$ cat config.mk
export PLATFORM = ihp-sg13g2
export DESIGN_NAME = thread_fetch_unit
export DESIGN_NICKNAME = d
export VERILOG_FILES = /design/src/rtl/thread_fetch_unit.sv
export SDC_FILE = /design/constraint.sdc
export NUM_CORES = 1
export LEC_CHECK = 0
export BUFFER_PORTS_ARGS = -buffer_cell sg13g2_buf_4
export CAP_MARGIN = 20
export CORE_MARGIN = 30
export CORE_UTILIZATION = 46
export CTS_CLUSTER_DIAMETER = 200
export DETAILED_ROUTE_END_ITERATION = 10
export GPL_TIMING_DRIVEN = 1
export PLACE_DENSITY = 0.69
export SETUP_SLACK_MARGIN = 0.5
export SYNTH_ARGS = -nofsm -noshare
export SYNTH_HDL_FRONTEND = slang
export SYNTH_SLANG_ARGS = --single-unit
$ cat constraint.sdc
create_clock -name clk -period 2.95 [get_ports clk]
set_input_delay 0.4425 -clock clk [delete_from_list [all_inputs] [get_ports clk]]
set_output_delay 0.4425 -clock clk [all_outputs]
set_load 0.01 [all_outputs]
$ cat src/rtl/thread_fetch_unit.sv
// ---------------------------------------------------------------------------
// thread_fetch_unit
//
// Per-thread instruction fetch stage placed after the thread scheduler.
// It accepts a thread ID, reads that thread's program counter and issues one
// instruction-memory read. The returned word goes to decode over a
// valid/ready handshake, and then the thread's PC advances by one.
//
// Optional feature (macro FETCH_HALT_DETECT_EN):
//   A captured word whose top nibble is 4'hF is treated as a HALT. It is
//   still delivered to decode. On its handshake the thread's sticky
//   thread_done bit is set and its PC is left unchanged. When the macro is
//   not defined, thread_done is constant 0.
//
// Ports:
//   clk, reset        : clock and synchronous active-high reset
//   launch, start_pc  : load every PC with start_pc and clear thread_done
//                       (honoured in IDLE only)
//   sched_valid/ready : scheduler handshake; sched_thread is the offered ID
//   mem_req_*         : instruction-memory read request (valid/ready, addr)
//   mem_rsp_*         : instruction-memory read response (valid, data)
//   instr_*           : fetched word to decode (valid/ready, data, thread, pc)
//   thread_done       : sticky per-thread halted flags
// ---------------------------------------------------------------------------
module thread_fetch_unit #(
  parameter int NUM_THREADS     = 4,
  parameter int THREAD_ID_WIDTH = 3,
  parameter int PC_WIDTH        = 8,
  parameter int INSTR_WIDTH     = 16
) (
  input  logic                       clk,
  input  logic                       reset,
  input  logic                       launch,
  input  logic [PC_WIDTH-1:0]        start_pc,
  input  logic                       sched_valid,
  input  logic [THREAD_ID_WIDTH-1:0] sched_thread,
  output logic                       sched_ready,
  output logic                       mem_req_valid,
  output logic [PC_WIDTH-1:0]        mem_req_addr,
  input  logic                       mem_req_ready,
  input  logic                       mem_rsp_valid,
  input  logic [INSTR_WIDTH-1:0]     mem_rsp_data,
  output logic                       instr_valid,
  input  logic                       instr_ready,
  output logic [INSTR_WIDTH-1:0]     instr_data,
  output logic [THREAD_ID_WIDTH-1:0] instr_thread,
  output logic [PC_WIDTH-1:0]        instr_pc,
  output logic [NUM_THREADS-1:0]     thread_done
);

  typedef enum logic [1:0] {
    S_IDLE = 2'd0,
    S_REQ  = 2'd1,
    S_WAIT = 2'd2,
    S_OUT  = 2'd3
  } state_t;

  state_t state, state_nxt;

  logic [PC_WIDTH-1:0]        pc_r [NUM_THREADS];
  logic [NUM_THREADS-1:0]     done_r;

  // Latched request (thread and PC) and captured response word.
  logic [THREAD_ID_WIDTH-1:0] tid_p0;
  logic [PC_WIDTH-1:0]        pc_p0;
  logic [INSTR_WIDTH-1:0]     data_p1;

  logic [PC_WIDTH-1:0]        sel_pc;
  logic                       sel_hit;
  logic                       sel_done;
  logic                       accept;
  logic                       start_fetch;
  logic                       out_fire;
  logic                       do_launch;
  logic                       is_halt;

  // PC advance, wrapping modulo 2^PC_WIDTH.
  function automatic logic [PC_WIDTH-1:0] pc_inc(input logic [PC_WIDTH-1:0] pc);
    return pc + PC_WIDTH'(1);
  endfunction

  // Look up the offered thread. IDs >= NUM_THREADS match no entry, so
  // sel_hit stays low and the offer is consumed without a fetch.
  always_comb begin
    sel_pc   = '0;
    sel_hit  = 1'b0;
    sel_done = 1'b0;
    for (int i = 0; i < NUM_THREADS; i++) begin
      if (sched_thread == THREAD_ID_WIDTH'(i)) begin
        sel_hit  = 1'b1;
        sel_pc   = pc_r[i];
        sel_done = done_r[i];
      end
    end
  end

  assign accept      = (state == S_IDLE) && sched_valid && sched_ready;
  assign start_fetch = accept && sel_hit && !sel_done;
  assign out_fire    = (state == S_OUT) && instr_ready;
  assign do_launch   = (state == S_IDLE) && launch;

`ifdef FETCH_HALT_DETECT_EN
  assign is_halt = (data_p1[INSTR_WIDTH-1 -: 4] == 4'hF);
`else
  assign is_halt = 1'b0;
`endif

  // FSM state register
  always_ff @(posedge clk) begin
    if (reset) begin
      state <= S_IDLE;
    end else begin
      state <= state_nxt;
    end
  end

  // FSM next-state logic
  always_comb begin
    state_nxt = state;
    case (state)
      S_IDLE: if (start_fetch)   state_nxt = S_REQ;
      S_REQ:  if (mem_req_ready) state_nxt = S_WAIT;
      S_WAIT: if (mem_rsp_valid) state_nxt = S_OUT;
      S_OUT:  if (instr_ready)   state_nxt = S_IDLE;
      default:                   state_nxt = S_IDLE;
    endcase
  end

  // FSM outputs; launch takes priority over a scheduler offer.
  always_comb begin
    sched_ready   = (state == S_IDLE) && !launch && !reset;
    mem_req_valid = (state == S_REQ);
    instr_valid   = (state == S_OUT);
  end

  assign mem_req_addr = pc_p0;
  assign instr_pc     = pc_p0;
  assign instr_thread = tid_p0;
  assign instr_data   = data_p1;

  // Stage p0: latch thread and PC on a fetch-starting accept.
  // Stage p1: capture the memory response in WAIT.
  always_ff @(posedge clk) begin
    if (reset) begin
      tid_p0  <= '0;
      pc_p0   <= '0;
      data_p1 <= '0;
      for (int i = 0; i < NUM_THREADS; i++) pc_r[i] <= '0;
    end else begin
      if (start_fetch) begin
        tid_p0 <= sched_thread;
        pc_p0  <= sel_pc;
      end
      if ((state == S_WAIT) && mem_rsp_valid) begin
        data_p1 <= mem_rsp_data;
      end
      if (do_launch) begin
        for (int i = 0; i < NUM_THREADS; i++) pc_r[i] <= start_pc;
      end else if (out_fire && !is_halt) begin
        for (int i = 0; i < NUM_THREADS; i++) begin
          if (tid_p0 == THREAD_ID_WIDTH'(i)) pc_r[i] <= pc_inc(pc_r[i]);
        end
      end
    end
  end

`ifdef FETCH_HALT_DETECT_EN
  always_ff @(posedge clk) begin
    if (reset) begin
      done_r <= '0;
    end else if (do_launch) begin
      done_r <= '0;
    end else if (out_fire && is_halt) begin
      for (int i = 0; i < NUM_THREADS; i++) begin
        if (tid_p0 == THREAD_ID_WIDTH'(i)) done_r[i] <= 1'b1;
      end
    end
  end
`else
  assign done_r = '0;
`endif

  assign thread_done = done_r;

endmodule

Word level (Yosys, flattened, before mapping):

Memories as Yosys holds them, arrays and structs flattened.
Index checks and enable logic that the tools add are counted.

* memory bits (writable): 32
* memories: 1
* logic and storage cells: 90
* output and inout bits: 42
* bits in registers: 29
* input bits: 34

Memory list
* pc_r: words 4, bits a word 8, read ports 4, clocked after Yosys merged registers in 0, wr ports 4, RTL line 60 `logic [PC_WIDTH-1:0] pc_r [NUM_THREADS];`

* add/subtract/negate cells: 4
* eq/ne operators: 13
* reductions and logical operators: 14
* multiplexer cells: 46
* bitwise logic cells: 8

Operator list (count)
* $mux W8: 12
* $add A8 B1 Y8 const B: 4
* $mux W1: 29
* $eq A3 B2 Y1 const B: 4
* $logic_and A1 B1 Y1: 8
* $mux W2: 4
* $or A1 B1 Y1: 8
* $pmux W2 S4: 1
* $eq A3 B1 Y1 const B: 2
* $logic_not A3 Y1: 2
* $ne A2 B1 Y1 const B: 3
* $eq A2 B2 Y1 const B: 2
* $reduce_and A4 Y1: 1
* $eq A2 B1 Y1 const B: 1
* $logic_not A1 Y1: 2
* $logic_not A2 Y1: 1
* $ne A2 B2 Y1 const B: 1

Logic depth before layout (Yosys ltp):

Gate-level depths: netlist of the first run.

* word-level depth: 8
* depth in mapped cells: 8

Worst setup path after synthesis of the first run:

OpenSTA, ideal clock, no wires.

* path kind: input to register
* start: input reset
* end: memory pc_r[0][6]
* data required time: 2822 ps
* library setup time: 128 ps
* cell stages on the path: 6
* data arrival time: 1284 ps
* setup slack: 1538 ps
* path through: buf_8 -> nand3b_1 -> nor4_2 -> nand3_1 -> xnor2_1 -> o21ai_1

RTL lines
* from (decl): RTL line 32 `input logic reset,`
* to (decl): RTL line 60

==> run summary, run 1 <==
Post-route ant nets: 0
Setup WS pre-CTS: 1.25 ns
Crit path DAT: 1.82 ns
Global Route Usage Sum: 6.23%
Via density: 5.85
Drt pass-1 iters: 4
Maximum root-to-sink buffer count: 2
Hold Fails Final Rpt: 0
Clock Skews: 0.00369 ns
Number of CTS-inserted buffers: 17
Vias in the first global route: 3069
Avg WL per Cell: 25.9 um
Setup Viol. Count Final: 0
Syn-to-layout area delta: 28.7%
I/O pin total: 76
Port bufs: 71
Status: finished with violations
Sequential-to-total area share from yosys stat: 47.9%
Clk sinks: 61
RSZ-0062 raised after global routing: false
Cell Area, Synth: 6240 um^2
Final Cycle Share: 54.8%
Die span in y: 176 um
TritonCTS clock tree: built
First-pass GRT wire length: 21500 um
H-tree depth: 4
P_leak: 366 nW
Startpoint Class: flip-flop
Fmax: 0.619 GHz
VDD IR-drop max: 2.46 mV
WP data required: 3.16 ns
Insertion delay to the later sink of the worst-skew pair: 0.33 ns
GR Overflow Total: 0
Drt initial violations: 171
Layout cell share with drive strength beyond 1: 17.1%
Final WS setup: 1.33 ns
Clk root buf: buf_4
WL Metal3: 6900 um
Max_cap viols: 0
Post-CTS sizing: 0
TNS Setup: 0 ns
Worst Setup End Kind: flip-flop
Multi-input combinational cell area: 2890 um^2
Metal4 WL: 349 um
Kind of critical path: flip-flop to flip-flop
Maximum fanout along the worst path: 6
N_taps: 0
DRT Wirelength: 14000 um
# rows: 30
Remaining DRCs: 0
Commonest non-fill, non-tap cells in the layout: 72 x buf_4, 71 x nand2_1, 61 x dfrbpq_1, 61 x tiehi, 46 x a21oi_1
Violated checks: fanout limit
Tmin final: 1.62 ns
Yosys cell types: 34
Pwr dens: 251 nW/um^2
Ant diodes: 0
Initial antenna violation count: 0
Max Slew Vio Count: 0
Tightest Pin Transition: 0.475 ns
Top FF cell, synth: dfrbpq_1
Register area: 2990 um^2
Largest net degree at the start of global routing: 17
Wire length on Metal2: 6700 um
Hold/Removal Path Class: primary input to flip-flop
FILL cells: 721
Syn Inst Count: 393
Yosys warns: 1
Register bit total from synthesis: 61
Slew headroom: 81.0%
Commonest non-fill, non-tap cell in the layout: buf_4
Avg Synthesized Cell Area: 15.9 um^2
# hold bufs at CTS: 0
Final HPWL DP: 11500 um
Die width: 176 um
RePlAce Congestion: 0.572
Die Area: 31100 um^2
Post-CTS setup buffer count: 0
Total core area: 13200 um^2
Via count: 3147
Clock transition at the registers of the reported paths: 0.03 ns
Initial Util: 47.3%
Max-fanout violation count: 1
# nets final: 571
[registers in the layout, summed over array words and instances (netlist names)]
register      count
instr_thread      3
instr_data       16
state             2
pc_r             32
instr_pc          8
[path summary, 6_finish.rpt]
| kind | from | end | slack [ns] | depth (start not counted) |
|---|---|---|---|---|
| worst max-delay path | state[0] | pc_r[1][1] | 1.33 | 6 |
| worst min register to register | instr_data[7] | instr_data[7] | 0.30 | 2 |
| worst max register to register | state[0] | pc_r[1][1] | 1.33 | 6 |
| worst min-delay path | reset | instr_data[7] | 0.26 | 2 |
[cells by family (layout without fill, tap and decap cells)]
kind of cell              count (synthesis)  in the layout  synth area share, %
xor gates and xnor gates                  5              5                 1.16
buffers and inverters                    44            126                 5.47
muxes                                    10             10                 5.47
other                                     2             65                0.233
AOI/OAI and AO/OA                        95             95                 14.8
and+or+nand+nor                         176            176                 25.0
DFF                                      61             61                 47.9
[Yosys cell counts (7+ instances only)]
library cell	number	share of area, %
buf_1	29	3.4
nand3_1	18	2.6
nor3_1	8	1.2
a21oi_1	46	6.7
nand2_1	71	8.3
nor2_1	18	2.1
inv_1	11	0.96
mux4_1	8	4.9
nand2b_1	7	1.0
a22oi_1	14	2.4
o21ai_1	27	3.9
nand3b_1	8	1.6
dfrbpq_1	61	48
and2_1	11	1.6
nor2b_1	10	1.5
[cell type report]
type | instances | area share, %
clock inverter | 3 | 0.203
tie | 65 | 5.88
timing repair buffer | 95 | 15.0
clock buffer | 17 | 4.88
sequential | 61 | 37.2
inverter | 11 | 0.746
multi-input combinational | 286 | 36.0
[worst max-delay path, stage by stage, from the launching register on]
cell      delay (ns)
dfrbpq_1        0.22
buf_1           0.16
nand3b_1        0.19
nor3_1          0.42
nor2_1          0.26
o21ai_1         0.16
o21ai_1         0.08
[stage by stage]
stage	cell area [um^2]	util [%]	instances	hold WS [ns]	power [mW]
floorplan	6690	-	456	0.276	1.31
global placement	7620	57.8	518	0.290	1.37
detailed placement	7620	57.8	518	0.292	1.37
CTS	8030	60.9	538	0.253	2.02
global route	8030	60.9	538	0.237	2.08
finish	8030	60.9	538	0.263	2.01
[power breakdown]
group | total (mW) | internal, mW | switching, mW
Clock | 0.648 | 0.411 | 0.236
Combinational | 0.154 | 0.0783 | 0.0761
Sequential | 1.21 | 1.17 | 0.0377
[routing by layer]
layer | track usage (%) | share of wire [%] | up-vias
Metal5 | 0 | 0 | -
Metal4 | 0 | 2.5 | 0
Metal3 | 10.4 | 49 | 66
Metal2 | 15.0 | 48 | 1440
Metal1 | - | - | 1641
(Power assumes the default switching activity.)
==> run 2, diff against run 1 <==
clock period = 1.6 ns   (was 2.95 ns; I/O delays follow)
==> run 2 against run 1 <==
The flow still finishes with violations (fanout limit). Non-clock buffer count grew 38. Utilization up 5.6 points. Worst setup slack worse by 0.93 ns. Final cell count increased by 7.1%. Clock-buffer cell count unchanged. Worst hold slack lost 0.20 ns. Critical path type is now flip-flop to primary output. Largest cell class is now multi-input combinational cells. Highest routed layer unchanged.
==> run summary, run 2 (synthesis gave the netlist of run 1 again) <==
Status: finished with violations
Violated checks: fanout limit
Clk sinks: 61 (unchanged)
Max Slew Vio Count: 0 (unchanged)
Placed cells: 523 (+0.97%)
Clk root buf: buf_4
Crit path DAT: 0.95 ns (-0.87 ns)
Hold Fails Final Rpt: 0 (unchanged)
Initial antenna violation count: 0 (unchanged)
Design area: 8760 um^2 (+9.1%)
Clock transition at the registers of the reported paths: 0.03 ns (about the same)
Commonest non-fill, non-tap cells in the layout: 75 x buf_4, 61 x tiehi, 60 x nand2_1
First-pass GRT wire length: 21900 um (+1.8%)
TNS Setup: 0 ns (unchanged)
RSZ-0062 raised after global routing: true
Metal2 Use GR: 15.4% (+0.49 points)
DRT Wirelength: 14600 um (+5.0%)
Commonest non-fill, non-tap cell in the layout: buf_4
Final HPWL DP: 11500 um (+0.50%)
Die width: 176 um (unchanged)
Worst reg2reg setup slack: 0.42 ns (-0.91 ns)
Worst reg2reg endpoint: pc_r[0][5]
Metal4 Use GR: 0.158% (+0.16 points)
Max_cap viols: 0 (unchanged)
Placed Area: 7660 um^2 (+0.57%)
# hold bufs at CTS: 0 (unchanged)
N_taps: 0 (unchanged)
VDD IR-drop max: 5.53 mV (+120%)
Largest net degree at the start of global routing: 17 (unchanged)
Final WS setup: 0.407 ns (-0.928 ns)
Post-route ant nets: 0 (unchanged)
Remaining DRCs: 0 (unchanged)
Largest register FFs: 32 (unchanged)
Pwr dens: 429 nW/um^2 (+71%)
Die Area: 31100 um^2 (unchanged)
Min-Delay Endpoint: state[0]
Via count: 3278 (+4.2%)
Clock Skews: 0.00670 ns (+0.00302 ns)
WP data required: 1.36 ns (-1.80 ns)
# nets final: 609 (+6.7%)
R2R cell count: 7 (+1)
Worst Hold Launch: reset
GR peak layer: Metal2
H-tree depth: 4 (unchanged)
Final Cycle Share: 74.6%
Drt pass-1 iters: 4 (unchanged)
R2R Path Start: instr_thread[0]
Maximum root-to-sink buffer count: 2 (unchanged)
Hold/Removal Path Class: primary input to flip-flop
Worst Setup End Kind: primary output
Setup WS pre-CTS: 0.222 ns (-1.03 ns)
Fmax: 0.838 GHz
Startpoint Class: flip-flop
Vias in the first global route: 3136 (+2.2%)
WHS Path Cells: 2 (unchanged)
P_leak: 341 nW (-6.8%)
FILL cells: 648 (-10%)
Tmin final: 1.19 ns
Number of CTS-inserted buffers: 17 (unchanged)
Die span in y: 176 um (unchanged)
Non-filler instance count after layout: 576 (+7.1%)
I/O pin total: 76 (unchanged)
Setup Viol. Count Final: 0 (unchanged)
Ant diodes: 0 (unchanged)
Biggest register: pc_r
Tightest Pin Transition: 0.324 ns (-0.152 ns)
# rows: 30 (unchanged)
Port bufs: 71 (unchanged)
Global Route Usage Sum: 6.33% (+0.10 points)
Max-fanout violation count: 1 (unchanged)
Maximum fanout along the worst path: 4 (-2)
Drt initial violations: 121 (-29%)
Hold WS: 0.0590 ns (-0.204 ns)
TritonCTS clock tree: built
Avg WL per Cell: 25.4 um (-1.9%)
Initial Util: 47.3% (unchanged)
Insertion delay to the later sink of the worst-skew pair: 0.33 ns (about the same)
Kind of critical path: flip-flop to primary output
Slew headroom: 87.1% (+6.1 points)
Syn-to-layout area delta: 40.4%
Layout cell share with drive strength beyond 1: 30.4% (+13 points)
Core Util, Final: 66.5% (+5.6 points)
Total core area: 13200 um^2 (unchanged)
RePlAce Congestion: 0.571 (-0.19%)
Metal3 global-route usage: 10.3% (-0.13 points)
Total Power: 3.75 mW (+87%)
GR Overflow Total: 0 (unchanged)
Via density: 5.69 (-2.7%)
run 2: power breakdown:
| part | switching [mW] | internal (mW) |
|---|---|---|
| combinational | 0.155 | 0.176 |
| sequential | 0.0720 | 2.17 |
| clock | 0.425 | 0.758 |
run 2: how the worst max path moves through the flow:
stage              from     endpoint  slack (ns)  depth (start not counted)
6_report       state[0]  sched_ready        0.41                          4
3_3_place_gp      reset   pc_r[1][6]        0.26                          6
2_1_floorplan     reset   pc_r[0][6]        0.40                          6
3_5_place_dp      reset   pc_r[1][6]        0.22                          6
5_1_grt        state[0]  sched_ready        0.36                          4
4_1_cts        state[0]  sched_ready        0.41                          4
run 2: final cells by class:
type / count / area (um^2) / share of cell area (%)
Clock buffer: 17 / 392 / 4.48
Clock inverter: 3 / 16.3 / 0.186
Inverter: 11 / 59.9 / 0.684
Multi-Input combinational cell: 286 / 3070 / 35.1
Sequential cell: 61 / 3000 / 34.3
Tie cell: 65 / 472 / 5.39
Timing Repair Buffer: 133 / 1740 / 19.9
run 2: critical path: stages, from the launching register on:
cell,delay (ns)
dfrbpq_2,0.20
buf_8,0.08
nor3_2,0.09
nor2b_2,0.16
buf_8,0.09
run 2: what timing repair did:
item	in CTS	in global routing
hold endpoints to repair	0	0
setup buffers	18	15
endpoints found under the setup margin	54	51
pin swaps	17	34
resized for setup	27	62
run 2: metal layers:
metal	up-vias	routed length, um	share of wire, %
Metal1	1720	-	-
Metal2	1467	7440	51
Metal3	91	6760	46
Metal4	0	441	3.0
Metal5	-	0	0
